`config.mk`:
```
export PLATFORM = asap7
export DESIGN_NAME = approx_error_monitor
export DESIGN_NICKNAME = d
export VERILOG_FILES = /design/src/rtl/approx_metrics_pkg.sv /design/src/rtl/approx_error_monitor_ed_calc.sv /design/src/rtl/approx_error_monitor.sv
export SDC_FILE = /design/constraint.sdc
export NUM_CORES = 1
export LEC_CHECK = 0
export BUFFER_PORTS_ARGS = -buffer_cell BUFx2_ASAP7_75t_R
export CAP_MARGIN = 20
export CORE_ASPECT_RATIO = 2
export CORE_MARGIN = 1.2
export CORE_UTILIZATION = 55
export CORNER = TC
export CTS_BUF_LIST = BUFx2_ASAP7_75t_R BUFx4_ASAP7_75t_R BUFx8_ASAP7_75t_R
export DETAILED_ROUTE_END_ITERATION = 12
export PLACE_DENSITY = 0.77
export SLEW_MARGIN = 40
export SYNTH_ARGS = -nofsm -noshare
export SYNTH_HDL_FRONTEND = slang
export SYNTH_SLANG_ARGS = --single-unit
```
`constraint.sdc`:
```
# times in ps, capacitances in fF
create_clock -name clk -period 2390 [get_ports clk]
set_input_delay 119.5 -clock clk [delete_from_list [all_inputs] [get_ports clk]]
set_output_delay 119.5 -clock clk [all_outputs]
set_load 1 [all_outputs]
```
`src/rtl/approx_metrics_pkg.sv`:
```
// Shared types and helpers for the approximate-adder error monitor: FSM states,
// derived accumulator widths and a saturating adder used by the accumulators.
package approx_metrics_pkg;

  typedef enum logic [1:0] {
    IDLE  = 2'd0,
    RUN   = 2'd1,
    DRAIN = 2'd2,
    DONE  = 2'd3
  } state_e;

  // Widest accumulator the saturating adder supports (2N+CNT_W must fit).
  localparam int SAT_W = 128;

  function automatic int ed_w(input int n);
    return n + 1;
  endfunction

  function automatic int sum_w(input int n, input int cnt_w);
    return n + cnt_w;
  endfunction

  function automatic int sq_w(input int n, input int cnt_w);
    return 2 * n + cnt_w;
  endfunction

  // Returns {saturated, result}; the result clamps to all-ones at width w.
  function automatic logic [SAT_W:0] sat_add(input logic [SAT_W-1:0] a,
                                             input logic [SAT_W-1:0] b,
                                             input int w);
    logic [SAT_W:0] sum;
    logic [SAT_W:0] lim;
    sum = {1'b0, a} + {1'b0, b};
    lim = {1'b0, {SAT_W{1'b1}} >> (SAT_W - w)};
    if (sum > lim) begin
      return {1'b1, lim[SAT_W-1:0]};
    end else begin
      return {1'b0, sum[SAT_W-1:0]};
    end
  endfunction

endpackage

```
`src/rtl/approx_error_monitor_ed_calc.sv`:
```
// Two-stage error-distance pipeline: S1 registers |approx-exact| and flags,
// S2 registers ED^2 and forwards ED/flags to the accumulator stage.
module ed_calc
  import approx_metrics_pkg::*;
#(
  parameter int N         = 16,
  parameter int SIGNED_ED = 0
) (
  input  logic             clk,
  input  logic             rst,
  input  logic             flush_i,
  input  logic             fire_i,
  input  logic [N-1:0]     approx_i,
  input  logic [N-1:0]     exact_i,
  output logic             valid_o,
  output logic             pending_o,
  output logic [N:0]       ed_o,
  output logic [2*N+1:0]   ed_sq_o,
  output logic             neq_o,
  output logic             zero_exact_o
);

  logic [N:0]     a_ext_s, e_ext_s, diff_s, abs_s;
  logic [2*N+1:0] sq_s;
  logic           s1_valid_q, s1_neq_q, s1_zero_q;
  logic [N:0]     s1_ed_q;
  logic           s2_valid_q, s2_neq_q, s2_zero_q;
  logic [N:0]     s2_ed_q;
  logic [2*N+1:0] s2_sq_q;

  // The N+1-bit difference always fits, so its MSB is a valid sign bit in both modes.
  assign a_ext_s = (SIGNED_ED != 0) ? {approx_i[N-1], approx_i} : {1'b0, approx_i};
  assign e_ext_s = (SIGNED_ED != 0) ? {exact_i[N-1], exact_i} : {1'b0, exact_i};
  assign diff_s  = a_ext_s - e_ext_s;
  assign abs_s   = diff_s[N] ? (~diff_s + {{N{1'b0}}, 1'b1}) : diff_s;
  assign sq_s    = {{(N+1){1'b0}}, s1_ed_q} * {{(N+1){1'b0}}, s1_ed_q};

  // S1/S2 pipeline registers; flush drops in-flight pairs on restart.
  always_ff @(posedge clk) begin
    if (rst || flush_i) begin
      s1_valid_q <= 1'b0;
      s1_ed_q    <= '0;
      s1_neq_q   <= 1'b0;
      s1_zero_q  <= 1'b0;
      s2_valid_q <= 1'b0;
      s2_ed_q    <= '0;
      s2_sq_q    <= '0;
      s2_neq_q   <= 1'b0;
      s2_zero_q  <= 1'b0;
    end else begin
      s1_valid_q <= fire_i;
      if (fire_i) begin
        s1_ed_q   <= abs_s;
        s1_neq_q  <= (approx_i != exact_i);
        s1_zero_q <= (exact_i == {N{1'b0}});
      end
      s2_valid_q <= s1_valid_q;
      s2_ed_q    <= s1_ed_q;
      s2_sq_q    <= sq_s;
      s2_neq_q   <= s1_neq_q;
      s2_zero_q  <= s1_zero_q;
    end
  end

  assign valid_o      = s2_valid_q;
  assign pending_o    = s1_valid_q | s2_valid_q;
  assign ed_o         = s2_ed_q;
  assign ed_sq_o      = s2_sq_q;
  assign neq_o        = s2_neq_q;
  assign zero_exact_o = s2_zero_q;

endmodule

```
`src/rtl/approx_error_monitor.sv`:
```
// Streaming error-metric engine for approximate adders: accepts approx/exact
// pairs and accumulates ER/MED/MSE/NMED/MRED numerators for software division.
module approx_error_monitor
  import approx_metrics_pkg::*;
#(
  parameter int N         = 16,
  parameter int CNT_W     = 24,
  parameter int SIGNED_ED = 0
) (
  input  logic                   clk,
  input  logic                   rst,
  input  logic                   start,
  input  logic [CNT_W-1:0]       num_samples,
  input  logic                   in_valid,
  output logic                   in_ready,
  input  logic [N-1:0]           approx,
  input  logic [N-1:0]           exact,
  output logic                   busy,
  output logic                   done,
  output logic [CNT_W-1:0]       sample_count,
  output logic [CNT_W-1:0]       err_count,
  output logic [CNT_W-1:0]       zero_exact_count,
  output logic [N+CNT_W-1:0]     sum_ed,
  output logic [2*N+CNT_W-1:0]   sum_sq_ed,
  output logic [N:0]             max_ed,
  output logic                   overflow
);

  localparam int EW = ed_w(N);
  localparam int SW = sum_w(N, CNT_W);
  localparam int QW = sq_w(N, CNT_W);

  state_e         state_q, state_d;
  logic [CNT_W-1:0] target_q, target_d;
  logic [CNT_W-1:0] cnt_q, cnt_d, err_q, err_d, zero_q, zero_d;
  logic [SW-1:0]  sum_ed_q, sum_ed_d;
  logic [QW-1:0]  sum_sq_q, sum_sq_d;
  logic [EW-1:0]  max_ed_q, max_ed_d;
  logic           ovf_q, ovf_d;

  logic           accept_s, p_valid_s, p_pending_s, p_neq_s, p_zero_s;
  logic [EW-1:0]  p_ed_s;
  logic [2*N+1:0] p_sq_s;
  logic [SAT_W:0] ed_add_s, sq_add_s;

  assign in_ready = (state_q == RUN) && (cnt_q < target_q);
  assign accept_s = in_valid && in_ready;

  ed_calc #(.N(N), .SIGNED_ED(SIGNED_ED)) u_ed_calc (
    .clk          (clk),
    .rst          (rst),
    .flush_i      (start),
    .fire_i       (accept_s && !start),
    .approx_i     (approx),
    .exact_i      (exact),
    .valid_o      (p_valid_s),
    .pending_o    (p_pending_s),
    .ed_o         (p_ed_s),
    .ed_sq_o      (p_sq_s),
    .neq_o        (p_neq_s),
    .zero_exact_o (p_zero_s)
  );

  assign ed_add_s = sat_add(SAT_W'(sum_ed_q), SAT_W'(p_ed_s), SW);
  assign sq_add_s = sat_add(SAT_W'(sum_sq_q), SAT_W'(p_sq_s), QW);

  // Next-state, counters and S3 accumulation; start overrides everything.
  always_comb begin
    state_d  = state_q;
    target_d = target_q;
    cnt_d    = cnt_q;
    err_d    = err_q;
    zero_d   = zero_q;
    sum_ed_d = sum_ed_q;
    sum_sq_d = sum_sq_q;
    max_ed_d = max_ed_q;
    ovf_d    = ovf_q;
    if (start) begin
      state_d  = RUN;
      target_d = num_samples;
      cnt_d    = '0;
      err_d    = '0;
      zero_d   = '0;
      sum_ed_d = '0;
      sum_sq_d = '0;
      max_ed_d = '0;
      ovf_d    = 1'b0;
    end else begin
      case (state_q)
        IDLE:    state_d = IDLE;
        RUN: begin
          if ((cnt_q == target_q) ||
              (accept_s && ((cnt_q + {{(CNT_W-1){1'b0}}, 1'b1}) == target_q))) begin
            state_d = DRAIN;
          end else begin
            state_d = RUN;
          end
        end
        DRAIN:   state_d = p_pending_s ? DRAIN : DONE;
        DONE:    state_d = DONE;
        default: state_d = IDLE;
      endcase
      if (accept_s) begin
        cnt_d = cnt_q + {{(CNT_W-1){1'b0}}, 1'b1};
      end else begin
        cnt_d = cnt_q;
      end
      if (p_valid_s) begin
        err_d    = err_q + {{(CNT_W-1){1'b0}}, p_neq_s};
        zero_d   = zero_q + {{(CNT_W-1){1'b0}}, p_zero_s};
        sum_ed_d = ed_add_s[SW-1:0];
        sum_sq_d = sq_add_s[QW-1:0];
        max_ed_d = (p_ed_s > max_ed_q) ? p_ed_s : max_ed_q;
        ovf_d    = ovf_q | ed_add_s[SAT_W] | sq_add_s[SAT_W];
      end else begin
        max_ed_d = max_ed_q;
      end
    end
  end

  // State and accumulator registers.
  always_ff @(posedge clk) begin
    if (rst) begin
      state_q  <= IDLE;
      target_q <= '0;
      cnt_q    <= '0;
      err_q    <= '0;
      zero_q   <= '0;
      sum_ed_q <= '0;
      sum_sq_q <= '0;
      max_ed_q <= '0;
      ovf_q    <= 1'b0;
    end else begin
      state_q  <= state_d;
      target_q <= target_d;
      cnt_q    <= cnt_d;
      err_q    <= err_d;
      zero_q   <= zero_d;
      sum_ed_q <= sum_ed_d;
      sum_sq_q <= sum_sq_d;
      max_ed_q <= max_ed_d;
      ovf_q    <= ovf_d;
    end
  end

  assign busy             = (state_q == RUN) || (state_q == DRAIN);
  assign done             = (state_q == DONE);
  assign sample_count     = cnt_q;
  assign err_count        = err_q;
  assign zero_exact_count = zero_q;
  assign sum_ed           = sum_ed_q;
  assign sum_sq_ed        = sum_sq_q;
  assign max_ed           = max_ed_q;
  assign overflow         = ovf_q;

endmodule

```
`asap7_excerpts/config.mk`:
```
# From asap7/config.mk (excerpt)
# The design's config.mk overrides what is set with ?=.
export DONT_USE_CELLS          = *x1p*_ASAP7* *xp*_ASAP7*
export DONT_USE_CELLS          += SDF* ICG*
export IO_PLACER_H             ?= M4
export IO_PLACER_V             ?= M5
export PLACE_DENSITY ?= 0.60
export MIN_ROUTING_LAYER       ?= M2
export MIN_CLK_ROUTING_LAYER   ?= M4
export MAX_ROUTING_LAYER       ?= M7
```
`asap7_excerpts/tech.lef`:
```
# From asap7/lef/asap7_tech_1x_201209.lef (excerpt)
LAYER M2
  TYPE ROUTING ;
  DIRECTION HORIZONTAL ;
  WIDTH 0.018 ;
  PITCH 0.045 0.036 ;
END M2
LAYER M3
  TYPE ROUTING ;
  DIRECTION VERTICAL ;
  PITCH 0.036 ;
  WIDTH 0.018 ;
END M3
LAYER M4
  TYPE ROUTING ;
  DIRECTION HORIZONTAL ;
  PITCH 0.048 ;
  WIDTH 0.024 ;
END M4
LAYER M5
  TYPE ROUTING ;
  DIRECTION VERTICAL ;
  PITCH 0.048 ;
  WIDTH 0.024 ;
END M5
LAYER M6
  TYPE ROUTING ;
  DIRECTION HORIZONTAL ;
  PITCH 0.064 ;
  WIDTH 0.032 ;
END M6
LAYER M7
  TYPE ROUTING ;
  DIRECTION VERTICAL ;
  PITCH 0.064 ;
  WIDTH 0.032 ;
  TYPE ROUTING ;
  DIRECTION VERTICAL ;
END M7
# From asap7/lef/asap7sc7p5t_28_R_1x_220121a.lef (excerpt)
SITE asap7sc7p5t
  CLASS CORE ;
  SIZE 0.054 BY 0.270 ;
END asap7sc7p5t
```
`asap7_excerpts/setRC.tcl`:
```
# From asap7/setRC.tcl (excerpt)
# Resistance in kohm and capacitance in fF, per um of wire. Final timing uses extracted values instead.
set_layer_rc -layer M2 -resistance 4.62311E-02 -capacitance 1.84542E-01
set_layer_rc -layer M3 -resistance 3.63251E-02 -capacitance 1.53955E-01
set_layer_rc -layer M4 -resistance 2.03083E-02 -capacitance 1.89434E-01
set_layer_rc -layer M5 -resistance 1.93005E-02 -capacitance 1.71593E-01
set_layer_rc -layer M6 -resistance 1.18619E-02 -capacitance 1.76146E-01
set_layer_rc -layer M7 -resistance 1.25311E-02 -capacitance 1.47030E-01
set_wire_rc -signal -resistance 3.23151E-02 -capacitance 1.73323E-01
set_wire_rc -clock -resistance 5.13971E-02 -capacitance 1.44549E-01
```
`asap7_excerpts/cells.lib`:
```
/* Parts of the Liberty data used for synthesis and timing (excerpt, values as in the source).
   Cells: for some kinds of gate, the type with the most total area after synthesis of the first
   run. It also covers part of the worst setup path after layout of the first run. Delay tables are
   given for some arcs of that path, cut to the rows and columns near its slews and loads. Of an
   arc's conditions, only those that set its delay on the path are kept. All files have the units
   and conditions of the first. Everything else is left out. */
/* asap7/lib/NLDM/asap7sc7p5t_AO_RVT_TT_nldm_211120.lib.gz */
library (asap7sc7p5t_AO_RVT_TT_nldm_211120) {
  delay_model : table_lookup;
  capacitive_load_unit (1,ff);
  leakage_power_unit : "1pW";
  time_unit : "1ps";
  voltage_unit : "1V";
  nom_temperature : 25;
  nom_voltage : 0.7;
  operating_conditions (PVT_0P7V_25C) {
    process : 1;
    temperature : 25;
    voltage : 0.7;
  }
  lu_table_template (delay_template_7x7_x1) {
    variable_1 : input_net_transition;
    variable_2 : total_output_net_capacitance;
  }
  cell (AO221x1_ASAP7_75t_R) {
    area : 0.1458;
    pin (Y) {
      direction : output;
      function : "(A1 * A2) + (B1 * B2) + (C)";
      timing () {
        related_pin : "C";
        timing_sense : positive_unate;
        timing_type : combinational;
        when : "(A1 * !A2 * B1 * !B2)";
        cell_fall (delay_template_7x7_x1) {
          index_1 ("10, 20, 40");
          index_2 ("0.72, 1.44, 2.88");
          values ( \
            "30.5744, 34.1732, 40.1273", \
            "33.0316, 36.6469, 42.5917", \
            "37.7708, 41.3825, 47.3508" \
          );
        }
      }
    }
    pin (A1) {
      direction : input;
      capacitance : 0.47191;
    }
    pin (A2) {
      direction : input;
      capacitance : 0.437606;
    }
    pin (B1) {
      direction : input;
      capacitance : 0.517836;
    }
    pin (B2) {
      direction : input;
      capacitance : 0.484954;
    }
    pin (C) {
      direction : input;
      capacitance : 0.481658;
    }
  }
}
/* asap7/lib/NLDM/asap7sc7p5t_INVBUF_RVT_TT_nldm_220122.lib.gz */
library (asap7sc7p5t_INVBUF_RVT_TT_nldm_211120) {
  cell (INVx1_ASAP7_75t_R) {
    area : 0.04374;
    leakage_power () {
      value : 51.1588;
    }
    pin (Y) {
      direction : output;
      function : "!A";
    }
    pin (A) {
      direction : input;
      capacitance : 0.619928;
    }
  }
}
/* asap7/lib/NLDM/asap7sc7p5t_OA_RVT_TT_nldm_211120.lib.gz */
library (asap7sc7p5t_OA_RVT_TT_nldm_211120) {
  lu_table_template (delay_template_7x7_x1) {
    variable_1 : input_net_transition;
    variable_2 : total_output_net_capacitance;
  }
  cell (OA22x2_ASAP7_75t_R) {
    area : 0.1458;
    pin (Y) {
      direction : output;
      function : "(A1 * B1) + (A1 * B2) + (A2 * B1) + (A2 * B2)";
      timing () {
        related_pin : "B1";
        timing_sense : positive_unate;
        timing_type : combinational;
        when : "(A1 * !A2 * !B2)";
        cell_fall (delay_template_7x7_x1) {
          index_1 ("5, 10, 20");
          index_2 ("1.44, 2.88");
          values ( \
            "26.0569, 29.742", \
            "27.3962, 31.08", \
            "29.9929, 33.6711" \
          );
        }
      }
    }
    pin (A1) {
      direction : input;
      capacitance : 0.547235;
    }
    pin (A2) {
      direction : input;
      capacitance : 0.585863;
    }
    pin (B1) {
      direction : input;
      capacitance : 0.500152;
    }
    pin (B2) {
      direction : input;
      capacitance : 0.554659;
    }
  }
}
/* asap7/lib/NLDM/asap7sc7p5t_SEQ_RVT_TT_nldm_220123.lib */
library (asap7sc7p5t_SEQ_RVT_TT_nldm_220123) {
  lu_table_template (delay_template_7x7) {
    variable_1 : input_net_transition;
    variable_2 : total_output_net_capacitance;
  }
  cell (DFFHQNx1_ASAP7_75t_R) {
    area : 0.2916;
    leakage_power () {
      value : 229.737;
    }
    pin (QN) {
      direction : output;
      function : "IQN";
      timing () {
        related_pin : "CLK";
        timing_sense : non_unate;
        timing_type : rising_edge;
        cell_rise (delay_template_7x7) {
          index_1 ("10, 20");
          index_2 ("11.52, 23.04");
          values ( \
            "98.3684, 144.016", \
            "101.628, 147.28" \
          );
        }
      }
    }
    pin (CLK) {
      direction : input;
      capacitance : 0.474736;
    }
    pin (D) {
      direction : input;
      capacitance : 0.558822;
    }
    ff (IQN,IQNN) {
      clocked_on : "CLK";
      next_state : "!D";
    }
  }
}
/* asap7/lib/NLDM/asap7sc7p5t_SIMPLE_RVT_TT_nldm_211120.lib.gz */
library (asap7sc7p5t_SIMPLE_RVT_TT_nldm_211120) {
  lu_table_template (delay_template_7x7_x1) {
    variable_1 : input_net_transition;
    variable_2 : total_output_net_capacitance;
  }
  cell (AND3x1_ASAP7_75t_R) {
    area : 0.08748;
    pin (Y) {
      direction : output;
      function : "(A * B * C)";
      timing () {
        related_pin : "A";
        timing_sense : positive_unate;
        timing_type : combinational;
        cell_fall (delay_template_7x7_x1) {
          index_1 ("10, 20, 40");
          index_2 ("0.72, 1.44");
          values ( \
            "15.6351, 18.288", \
            "18.9512, 21.6271", \
            "23.537, 26.3348" \
          );
        }
      }
    }
    pin (A) {
      direction : input;
      capacitance : 0.589755;
    }
    pin (B) {
      direction : input;
      capacitance : 0.553015;
    }
    pin (C) {
      direction : input;
      capacitance : 0.55229;
    }
  }
  cell (FAx1_ASAP7_75t_R) {
    area : 0.20412;
    leakage_power () {
      value : 212.189;
    }
    pin (CON) {
      direction : output;
      function : "(!A * !B) + (!A * !CI) + (!B * !CI)";
      timing () {
        related_pin : "B";
        timing_sense : negative_unate;
        timing_type : combinational;
        when : "(!A * CI)";
        cell_rise (delay_template_7x7_x1) {
          index_1 ("20, 40");
          index_2 ("0.72, 1.44, 2.88");
          values ( \
            "25.1712, 31.0582, 42.4856", \
            "31.3969, 37.3889, 48.8179" \
          );
        }
      }
    }
    pin (SN) {
      direction : output;
      function : "(A * B * !CI) + (A * !B * CI) + (!A * B * CI) + (!A * !B * !CI)";
    }
    pin (A) {
      direction : input;
      capacitance : 1.82696;
    }
    pin (B) {
      direction : input;
      capacitance : 1.99671;
    }
    pin (CI) {
      direction : input;
      capacitance : 1.49446;
    }
  }
  cell (NOR2x1_ASAP7_75t_R) {
    area : 0.08748;
    pin (Y) {
      direction : output;
      function : "(!A * !B)";
      timing () {
        related_pin : "A";
        timing_sense : negative_unate;
        timing_type : combinational;
        cell_fall (delay_template_7x7_x1) {
          index_1 ("160, 320");
          index_2 ("1.44, 2.88, 5.76, 11.52");
          values ( \
            "39.8485, 51.2644, 69.1063, 96.1583", \
            "54.3711, 69.6452, 93.8672, 130.264" \
          );
        }
      }
    }
    pin (A) {
      direction : input;
      capacitance : 1.00136;
    }
    pin (B) {
      direction : input;
      capacitance : 1.01718;
    }
  }
  cell (XNOR2x2_ASAP7_75t_R) {
    area : 0.16038;
    leakage_power () {
      value : 236.537;
    }
    pin (Y) {
      direction : output;
      function : "(A * B) + (!A * !B)";
    }
    pin (A) {
      direction : input;
      capacitance : 0.972655;
    }
    pin (B) {
      direction : input;
      capacitance : 0.940348;
    }
  }
}
```
* Word-level counts from Yosys, hierarchy flattened
Index checks and enable logic that the tools add are counted.
** Storage, ports and cells
- Logic and storage cells :: 60
- Register bits :: 286
- Output and inout bits :: 189
- Memories :: 0
- Bits in latches :: 0
- ROM bits :: 0
- RAM bits :: 0
- Bits of input ports :: 60
** Operators by class
- Eq/ne operators :: 6
- Divide/modulo/power cells :: 0
- Multipliers :: 1
- Magnitude comparators :: 4
- Bitwise logic cells :: 4
- Reductions and logical operators :: 12
- Muxes and demuxes :: 7
- Add/sub/neg operators :: 7
- Shift-type cells :: 0
** Operator list (count)
- two-way mux 129 bit :: 2
- adder 56 x 34 -> 57 bit :: 1
- greater-than comparator 57 x 56 -> 1 bit (second input constant) :: 1
- adder 24 x 1 -> 24 bit :: 2
- equality test 24 bit :: 2
- adder 40 x 17 -> 41 bit :: 1
- greater-than comparator 41 x 40 -> 1 bit (second input constant) :: 1
- multiplier 17 x 17 -> 34 bit :: 1
- adder 24 x 1 -> 24 bit (second input constant) :: 1
- less-than comparator 24 bit :: 1
- adder 17 x 1 -> 17 bit (second input constant) :: 1
- greater-than comparator 17 bit :: 1
- two-way mux 17 bit :: 1
- inverter 17 bit :: 1
- subtractor 16 x 16 -> 17 bit :: 1
- zero test 16 bit :: 1
- != test 16 bit :: 1
- case mux 2 bit (4 select lines) :: 1
- equality test 2 bit (second input constant) :: 2
- logical AND 1 bit :: 4
- logical OR 1 bit :: 3
- OR 1 bit :: 3
- equality test 2 x 1 -> 1 bit (second input constant) :: 1
- zero test 2 bit :: 1
- other kinds (5) :: 6

* Longest topological paths before layout
Gate-level depths: netlist of the first run.
- Depth after elaboration :: 8
- Gate-level depth with buffers :: 27
- Gate-level depth less buffers :: 24

* Hierarchy
Synthesis of the first run repeated with hierarchy kept, for this count alone.
** Unflattened totals
- Cells, all modules :: 3153
- Area, all modules :: 375.143 µm²
** Modules (own cells, without submodules)
- approx_error_monitor :: instances 1, area each 215.726 µm², seq. area each 61.819 µm², cells each 1757
- ed_calc :: instances 1, area each 159.418 µm², seq. area each 20.412 µm², cells each 1396

* Worst setup path after synthesis of the first run
No wires, ideal clock.
- Path type :: reg2reg
- Start point :: register u_ed_calc.s1_ed_q[3]
- End point :: register u_ed_calc.s2_sq_q[30], in the netlist u_ed_calc.ed_sq_o[30]
- Path slack :: 1483.4 ps
- Required time :: 2372.8 ps
- Setup time :: 17.2 ps
- Cell stages (with the launch flop) :: 27
- Buffers on the path :: 3
- Arrival :: 889.4 ps
- Clock period less this slack :: 906.6 ps
- Cell sequence :: DFFHQNx1 > BUFx2 > BUFx2 > BUFx2 > NOR2x1 > XNOR2x2 > XNOR2x2 > FAx1 > FAx1 > INVx1 > FAx1 > INVx1 > FAx1 > INVx1 > FAx1 > XNOR2x2 > AO221x1 > OR3x1 > AO21x1 > AO221x1 > AND3x1 > AO21x1 > OA22x2 > OA22x2 > OA21x2 > XOR2x2 > AND2x2
** Between the ends
- Longest elaborated chain between the ends :: 1
** RTL lines
- start: declaration :: line approx_error_monitor_ed_calc.sv:26 : logic [N:0] s1_ed_q;
- start signal: assignment :: line approx_error_monitor_ed_calc.sv:53 : s1_ed_q <= abs_s;
- multiplier 17 x 17 -> 34 bit :: line approx_error_monitor_ed_calc.sv:36 : assign sq_s = {{(N+1){1'b0}}, s1_ed_q} * {{(N+1){1'b0}}, s1_ed_q};
- end signal: assignment :: line approx_error_monitor_ed_calc.sv:59 : s2_sq_q <= sq_s;
- end: declaration :: line approx_error_monitor_ed_calc.sv:29 : logic [2*N+1:0] s2_sq_q;
Every way passes these cells.
A chain may end at the register's enable or synchronous reset.

* Worst setup path after layout of the first run
- Start point :: register u_ed_calc.s1_ed_q[2]
- End point :: register u_ed_calc.s2_sq_q[30], in the netlist u_ed_calc.ed_sq_o[30]
The elaborated chain is that of the path after synthesis.

* The excerpt's cells in the synthesized netlist of the first run
** Cells by type
- DFFHQNx1 :: count 281, area of all instances 81.940 µm²
- XNOR2x2 :: count 250, area of all instances 40.095 µm²
- FAx1 :: count 127, area of all instances 25.923 µm²
- INVx1 :: count 515, area of all instances 22.526 µm²
- NOR2x1 :: count 162, area of all instances 14.172 µm²
- AND3x1 :: count 100, area of all instances 8.748 µm²
- AO221x1 :: count 32, area of all instances 4.666 µm²
- OA22x2 :: count 21, area of all instances 3.062 µm²
- types not in the excerpt (34) :: count 1420, area of all instances 149.532 µm²
- total :: count 2908, area of all instances 350.664 µm²

* Cell delays on the worst setup path of the routed design of the first run
Extracted parasitics: loads include the wires, and delays are computed at the effective capacitance, not at the whole load.
** Start of the path
- Path type :: reg2reg
- Launch clock arrival :: 90.1 ps
** Arcs
- DFFHQNx1 :: timing arc CLK -> QN, transitions rise -> rise, wire delay to the input 0.0 ps, slew at the input 16.4 ps, output load 19.45 fF, arc delay 130.1 ps
- NOR2x1 :: timing arc A -> Y, transitions rise -> fall, wire delay to the input 3.6 ps, slew at the input 186.7 ps, output load 2.88 fF, arc delay 54.3 ps
- XNOR2x2 :: timing arc A -> Y, transitions fall -> rise, wire delay to the input 0.1 ps, slew at the input 58.9 ps, output load 2.11 fF, arc delay 41.1 ps
- XNOR2x2 :: timing arc A -> Y, transitions rise -> fall, wire delay to the input 0.1 ps, slew at the input 16.1 ps, output load 1.63 fF, arc delay 37.8 ps
- FAx1 :: timing arc CI -> CON, transitions fall -> rise, wire delay to the input 0.1 ps, slew at the input 13.4 ps, output load 0.71 fF, arc delay 21.0 ps
- INVx1 :: timing arc A -> Y, transitions rise -> fall, wire delay to the input 0.0 ps, slew at the input 41.1 ps, output load 2.34 fF, arc delay 22.0 ps
- FAx1 :: timing arc B -> CON, transitions fall -> rise, wire delay to the input 0.4 ps, slew at the input 25.9 ps, output load 0.66 fF, arc delay 26.5 ps
- FAx1 :: timing arc CON -> SN, transitions rise -> fall, wire delay to the input 0.0 ps, slew at the input 34.4 ps, output load 0.74 fF, arc delay 17.2 ps
- INVx1 :: timing arc A -> Y, transitions fall -> rise, wire delay to the input 0.1 ps, slew at the input 27.1 ps, output load 1.57 fF, arc delay 17.7 ps
- FAx1 :: timing arc CI -> SN, transitions rise -> fall, wire delay to the input 0.1 ps, slew at the input 20.7 ps, output load 0.77 fF, arc delay 42.1 ps
- INVx1 :: timing arc A -> Y, transitions fall -> rise, wire delay to the input 0.1 ps, slew at the input 28.1 ps, output load 2.16 fF, arc delay 20.7 ps
- FAx1 :: timing arc B -> CON, transitions rise -> fall, wire delay to the input 0.2 ps, slew at the input 26.0 ps, output load 0.66 fF, arc delay 21.8 ps
- [... 4 more ...]
- XNOR2x2 :: timing arc A -> Y, transitions fall -> fall, wire delay to the input 0.2 ps, slew at the input 92.3 ps, output load 1.68 fF, arc delay 45.5 ps
- AO221x1 :: timing arc C -> Y, transitions fall -> fall, wire delay to the input 0.1 ps, slew at the input 14.5 ps, output load 1.53 fF, arc delay 35.6 ps
- OR3x1 :: timing arc C -> Y, transitions fall -> fall, wire delay to the input 0.1 ps, slew at the input 19.9 ps, output load 2.51 fF, arc delay 39.1 ps
- AO21x1 :: timing arc A1 -> Y, transitions fall -> fall, wire delay to the input 0.1 ps, slew at the input 24.5 ps, output load 3.00 fF, arc delay 34.1 ps
- AO221x1 :: timing arc A1 -> Y, transitions fall -> fall, wire delay to the input 0.6 ps, slew at the input 25.8 ps, output load 1.50 fF, arc delay 36.9 ps
- AND3x1 :: timing arc A -> Y, transitions fall -> fall, wire delay to the input 0.3 ps, slew at the input 17.7 ps, output load 0.72 fF, arc delay 18.2 ps
- AO21x1 :: timing arc B -> Y, transitions fall -> fall, wire delay to the input 0.1 ps, slew at the input 8.3 ps, output load 2.45 fF, arc delay 28.3 ps
- OA22x2 :: timing arc A2 -> Y, transitions fall -> fall, wire delay to the input 0.2 ps, slew at the input 22.8 ps, output load 1.95 fF, arc delay 31.3 ps
- OA22x2 :: timing arc B1 -> Y, transitions fall -> fall, wire delay to the input 0.2 ps, slew at the input 14.0 ps, output load 1.88 fF, arc delay 29.5 ps
- OA21x2 :: timing arc A2 -> Y, transitions fall -> fall, wire delay to the input 0.2 ps, slew at the input 13.7 ps, output load 2.22 fF, arc delay 28.1 ps
- XOR2x2 :: timing arc B -> Y, transitions fall -> rise, wire delay to the input 0.2 ps, slew at the input 14.2 ps, output load 0.54 fF, arc delay 33.4 ps
- AND2x2 :: timing arc B -> Y, transitions rise -> rise, wire delay to the input 0.0 ps, slew at the input 8.8 ps, output load 0.61 fF, arc delay 18.6 ps
** End of the path
- Arrival :: 1072.5 ps
- Required time :: 2464.4 ps
- Path slack :: 1391.9 ps

==> impl_metrics.csv, run 1 <==
group,metric,value,unit
critical_path,crit_required,2464,ps
clock_tree,clkLatencyLatePin,92,ps
cells_and_area,n_antenna_cell,0,
drt,via_per_inst,7.23,
clock_tree,cts_tree,"built",
floorplanning,rows,131,
drt,via_count,24300,
clock_tree,cts_root_buf,"BUFx8",
cells_and_area,drive_gt1_share,41.6,%
clock_tree,cts_resized,0,
placement,hpwlAfterDp,5980,um
timing,fin_crit,998,ps
flow_run,maxCapViolations,0,
cells_and_area,seqCellArea,82.1,um2
clock_tree,cts_buffers,31,
timing,final.setup.tns,0,ps
critical_path,startpoint_type,"flop",
clock_tree,cts.reportedPaths.clkPinSlew,16,ps
timing,finalSetupViolCount,0,
critical_path,crit_path_end_kind,"flop",
placement,gp_congestion,0.616,
drt,wl_per_cell,2.16,um
placement,port_buffers,247,
placement,place_area,369,um2
global_routing,grt_pass1_wl,11400,um
yosys,netlist_area,351,um2
yosys,syn_inst,2908,
cells_and_area,design_area,378,um2
cells_and_area,multi_input_area,237,um2
critical_path,critPathMaxFanout,20,
critical_path,crit_type,"flop to flop",
power,ir_drop,0.451,mV
yosys,ys_ff_latch,281,
global_routing,grt_usage,11.1,%
cells_and_area,nets,3266,
drt,final_antenna_net_count,0,
placement,place_ws,1398,ps
global_routing,grt_max_degree,118,
power,power.density,796,nW/um2
timing,min_period_over_period,41.8,%
global_routing,grt_pass1_vias,23800,
outcome,run_status,"finished clean",
floorplanning,die_w,20.3,um
clock_tree,clockBufferDepth,3,
yosys,syn_area_per_cell,0.121,um2
critical_path,r2r_setup_slack,1392,ps
timing,slew_headroom,41.6,%
drt,drtIter0Drc,544,
timing,fmax,1000,MHz
clock_tree,cts_setup_buffers,0,
drt,drc,0,
yosys,ys_seq_area_share,23.4,%
timing,worst_slack,1392,ps
drt,dr.pass1.iters,6,
yosys,synthFlopType,"DFFHQNx1",
floorplanning,start_util,55.8,%
floorplanning,chipHeight,38.1,um
cells_and_area,syn_to_final_growth,7.84,%
floorplanning,dieArea,772,um2
yosys,yosysWarnings,1,
timing,hold_violations,0,
clock_tree,htree_levels,1,
timing,maxSlewViolCount,0,
floorplanning,ios,249,
floorplanning,core_area,628,um2
global_routing,grt_overflow,0,
clock_tree,cts.sinks,281,
yosys,async_flop_share,0,%
cells_and_area,fill_cells,3242,
hold_path,hold_path.class,"flop to flop",
timing,rsz0062_at_grt,"false",
critical_path,worstPathArrival,1072,ps
timing,worst_pin_slew,187,ps
drt,finalWirelength,7260,um
timing,skew,8.30,ps
clock_tree,hold_buffers,0,
yosys,yosysUniqueCellTypes,42,
power,p_leak,387,nW
## registers in the layout, summed over array words and instances (netlist names), 2 cells and up
signal             count
state_q                2
u_ed_calc.s1_ed_q     16
zero_exact_count      24
u_ed_calc.ed_sq_o     33
max_ed                16
sum_ed                40
target_q              24
sample_count          24
err_count             24
u_ed_calc.ed_o        15
sum_sq_ed             56
## where the power goes
group          internal, mW  total (mW)  switching, mW
Sequential            0.142       0.145        0.00373
Combinational        0.0219      0.0425         0.0203
Clock                0.0617       0.113         0.0513
## layout make-up
| cell class | instances | area share [%] |
|---|---|---|
| multi-input cells | 1980 | 62.5 |
| inverters | 515 | 5.96 |
| well taps | 262 | 2.02 |
| tie cells | 5 | 0.0578 |
| clock inverters | 10 | 0.174 |
| repair buffers | 265 | 5.50 |
| clock buffers | 48 | 2.03 |
| flip-flops and latches | 281 | 21.7 |
## path summary, 6_finish.rpt
| path | start | endpoint | cells after the start |
|---|---|---|---|
| worst max-delay path | u_ed_calc.s1_ed_q[2] | u_ed_calc.ed_sq_o[30] | 24 |
| worst min-delay path | u_ed_calc.s1_zero_q | u_ed_calc.zero_exact_o | 1 |
| worst max register to register | u_ed_calc.s1_ed_q[2] | u_ed_calc.ed_sq_o[30] | 24 |
| worst min register to register | u_ed_calc.s1_zero_q | u_ed_calc.zero_exact_o | 1 |
## metal layers
layer  vias to the layer above  GRT usage [%]  share of wire, %  routed length [um]
M6                           0              0                 0                   0
M5                           2           2.83               3.8                 278
M1                        9474              -                 -                   -
M4                         176           2.15               8.1                 587
M3                        1226           27.4                57                4150
M7                           -              0                 0                   0
M2                       13500           20.4                31                2250
## per-stage QoR
stage          hold slack [ps]  utilization (%)  total power, mW  instances
2_1_floorplan             49.9                -            0.186       2912
6_report                  51.9             60.2            0.301       3366
5_1_grt                   50.2             60.2            0.308       3366
4_1_cts                   51.0             60.1            0.302       3365
3_5_place_dp              51.2             58.8            0.192       3307
3_3_place_gp              51.4             58.5            0.191       3299
## synth_stat cells, types with 10 or more instances
cell type	number	area (um2)
INVx1	515	22.5
DFFHQNx1	281	81.9
XNOR2x2	250	40.1
NOR2x1	162	14.2
NAND2x1	153	13.4
OR3x1	135	11.8
MAJx2	131	17.2
AND2x2	130	11.4
FAx1	127	25.9
BUFx2	125	9.11
XOR2x2	113	18.1
OA211x2	105	12.2
AND3x1	100	8.75
OR2x2	99	8.66
AO21x1	96	8.40
OA21x2	91	9.29
OAI21x1	54	6.30
AOI21x1	47	5.48
OR4x1	43	4.39
AO221x1	32	4.67
OA22x2	21	3.06
AO22x1	18	2.36
OR5x1	18	2.10
AND4x1	10	1.02
## cell usage in the layout, fill, tap and decap left out, types with 105 or more instances in the layout
cell type  synthesis  routed
DFFHQNx1         281     271
OR3x1            135     135
NAND2x1          153     153
BUFx2            125     254
XOR2x2           113     113
OA211x2          105     105
NOR2x1           162     162
INVx1            515     514
AND2x2           130     130
FAx1             127     127
MAJx2            131     131
XNOR2x2          250     250
## worst max-delay path: stages, from the launching register on
cell and delay, ps:
DFFHQNx1 130, NOR2x1 54, XNOR2x2 41, XNOR2x2 38, FAx1 21, INVx1 22, FAx1 44, INVx1 18
FAx1 42, INVx1 21, FAx1 39, INVx1 20, FAx1 107, XNOR2x2 46, AO221x1 36, OR3x1 39
AO21x1 34, AO221x1 37, AND3x1 18, AO21x1 28, OA22x2 31, OA22x2 29, OA21x2 28, XOR2x2 33
AND2x2 19
## kinds of logic after synthesis
kind of cell / synth area share (%)
AO/OA/AOI/OAI: 16.5
XOR/XNOR: 16.7
adder cells (fa/ha/maj): 12.3
buffers and inverters: 9.18
flip-flops: 23.4
other: 0.0125
AND/OR/NAND/NOR: 22.0
Note: power is estimated with default switching activity, not from simulation.
==> run 2, diff against run 1 <==
- PLACE_DENSITY: 0.77 -> 0.8
- clock period: 2390 -> 880 ps (I/O delays scaled with it)
==> run 2 against run 1 <==
  * Register-to-register slack worse by 1400 ps
  * Combinational power rose to 3.1 times the previous value
  * Die area unchanged
  * Final area up 3.8%
  * Worst hold slack worse by 45 ps
  * Flip-flop and latch count unchanged
  * Critical path type unchanged
==> impl_metrics.csv, run 2 (synthesis results as in run 1) <==
group,metric,value,unit
outcome,run_status,"finished clean",
global_routing,grt_max_degree,203,
flow_run,maxCapViolations,0,
drt,finalWirelength,7780,um
clock_tree,clkLatencyLatePin,91,ps
critical_path,crit_path_end_kind,"flop",
power,p_leak,414,nW
global_routing,grt_pass1_wl,12000,um
critical_path,crit_type,"flop to flop",
timing,skew,7.51,ps
cells_and_area,drive_gt1_share,44.5,%
timing,worst_pin_slew,167,ps
drt,wl_per_cell,2.21,um
floorplanning,die_w,20.3,um
timing,hold_violations,0,
critical_path,crit_chain,"BUFx6f > OR2x2 > XOR2x2 > XNOR2x2 > FAx1 > INVx1 > AND2x2 > FAx1 > INVx1 > FAx1 > INVx1 > FAx1 > BUFx3 > XNOR2x2 > OR2x2 > AND3x1 > OR4x1 > OA22x2 > OA21x2 > OAI21x1 > AOI21x1 > OA222x2 > XNOR2x2 > AND2x2",
power,ir_drop,1.22,mV
floorplanning,chipHeight,38.1,um
clock_tree,cts_root_buf,"BUFx8",
drt,final_antenna_net_count,0,
drt,dr.pass1.iters,4,
power,power.density,2070,nW/um2
critical_path,cpMostUsedCell,"FAx1",
timing,finalSetupViolCount,0,
placement,gp_congestion,0.670,
cells_and_area,n_antenna_cell,0,
clock_tree,cts.sinks,281,
floorplanning,rows,131,
critical_path,crit_required,956,ps
cells_and_area,largest_reg_flops,56,
drt,m3_wirelength,4440,um
cells_and_area,syn_to_final_growth,11.9,%
clock_tree,htree_levels,1,
drt,wl_m4,572,um
placement,hpwlAfterDp,6260,um
hold_path,hold_path.class,"input pin to flop",
floorplanning,dieArea,772,um2
timing,maxSlewViolCount,0,
floorplanning,start_util,55.8,%
clock_tree,cts.reportedPaths.clkPinSlew,16,ps
critical_path,cp_slowest_cell,"DFFHQNx1",
drt,highest_layer,"M7",
global_routing,grt_overflow,0,
critical_path,max_stage_delay,68,ps
cells_and_area,nets,3424,
drt,via_count,25300,
cells_and_area,mostFrequentLayoutCell,"INVx1",
clock_tree,cts_tree,"built",
floorplanning,core_area,628,um2
floorplanning,ios,249,
drt,drc,0,
drt,m2_length,2310,um
timing,fin_crit,869,ps
global_routing,grt_pass1_vias,24500,
timing,rsz0062_at_grt,"true",
clock_tree,cts_buffers,30,
cells_and_area,layout_common_cells,"513 x INVx1, 309 x BUFx2, 278 x DFFHQNx1",
cells_and_area,final_util,62.5,%
placement,port_buffers,247,
timing,timing.hold.ws,6.80,ps
critical_path,worstPathArrival,944,ps
timing,fmax,1150,MHz
critical_path,startpoint_type,"flop",
critical_path,critPathMaxFanout,18,
global_routing,grt_usage,11.8,%
drt,via_per_inst,7.19,
drt,drtIter0Drc,636,
timing,slew_headroom,47.9,%
timing,min_period_over_period,98.7,%
clock_tree,clockBufferDepth,3,
[run 2: layout make-up]
cell class	count	area [um2]
Inverter	515	22.6
Timing Repair Buffer	424	35.1
Tie cell	5	0.219
Clock buffer	46	7.13
Clock inverter	7	0.729
Fill cell	3103	236
Sequential cell	281	82.0
Tap cell	262	7.64
Multi-Input combinational cell	1980	237
[run 2: report_power, final]
part	switching [mW]	internal [mW]
clock	0.137	0.154
combinational	0.0626	0.0686
sequential	0.00647	0.384
[run 2: routing by layer]
metal	GRT usage, %	vias up
M4	2.07	255
M2	21.3	13900
M3	28.7	1328
M5	3.84	6
M1	-	9785
M6	0	4
M7	0.289	-
[run 2: what timing repair did]
action                                  in CTS  in global routing
hold buffers                                52                  0
cloned                                       0                  3
endpoints found under the setup margin       1                  6
pin swaps                                    3                 41
setup buffers                                6                 49
endpoints found under the hold margin       27                  0
resized for setup                            0                 21
[run 2: path summary, 6_finish.rpt]
path	from	endpoint	slack, ps	depth (start not counted)
setup / recovery	u_ed_calc.s1_ed_q[5]	u_ed_calc.ed_sq_o[31]	11	24
setup reg to reg	u_ed_calc.s1_ed_q[5]	u_ed_calc.ed_sq_o[31]	11	24
hold / removal	exact[0]	u_ed_calc.s1_zero_q	7	4
hold reg to reg	u_ed_calc.s1_valid_q	u_ed_calc.valid_o	52	1
[run 2: critical path, delay by kind of cell (launching register included)]
kind | cells | cell delay [ps]
AOI/OAI and AO/OA | 5 | 134
DFF | 1 | 68
adders and majority gates | 4 | 209
xor gates and xnor gates | 4 | 145
and+or+nand+nor | 6 | 167
buffers and inverters | 5 | 121
[run 2: through the flow]
| stage | TNS (ps) | area [um2] | total power, mW | std cells | worst slack, ps |
|---|---|---|---|---|---|
| floorplan | 0 | 351 | 0.505 | 2912 | 2.34 |
| CTS | 0 | 386 | 0.810 | 3464 | 1.57 |
| detailed placement | -13.3 | 373 | 0.524 | 3353 | -13.3 |
| finish | 0 | 393 | 0.814 | 3520 | 11.4 |
| global route | -18.3 | 393 | 0.833 | 3520 | -13.4 |
| global placement | 0 | 373 | 0.522 | 3353 | 4.60 |
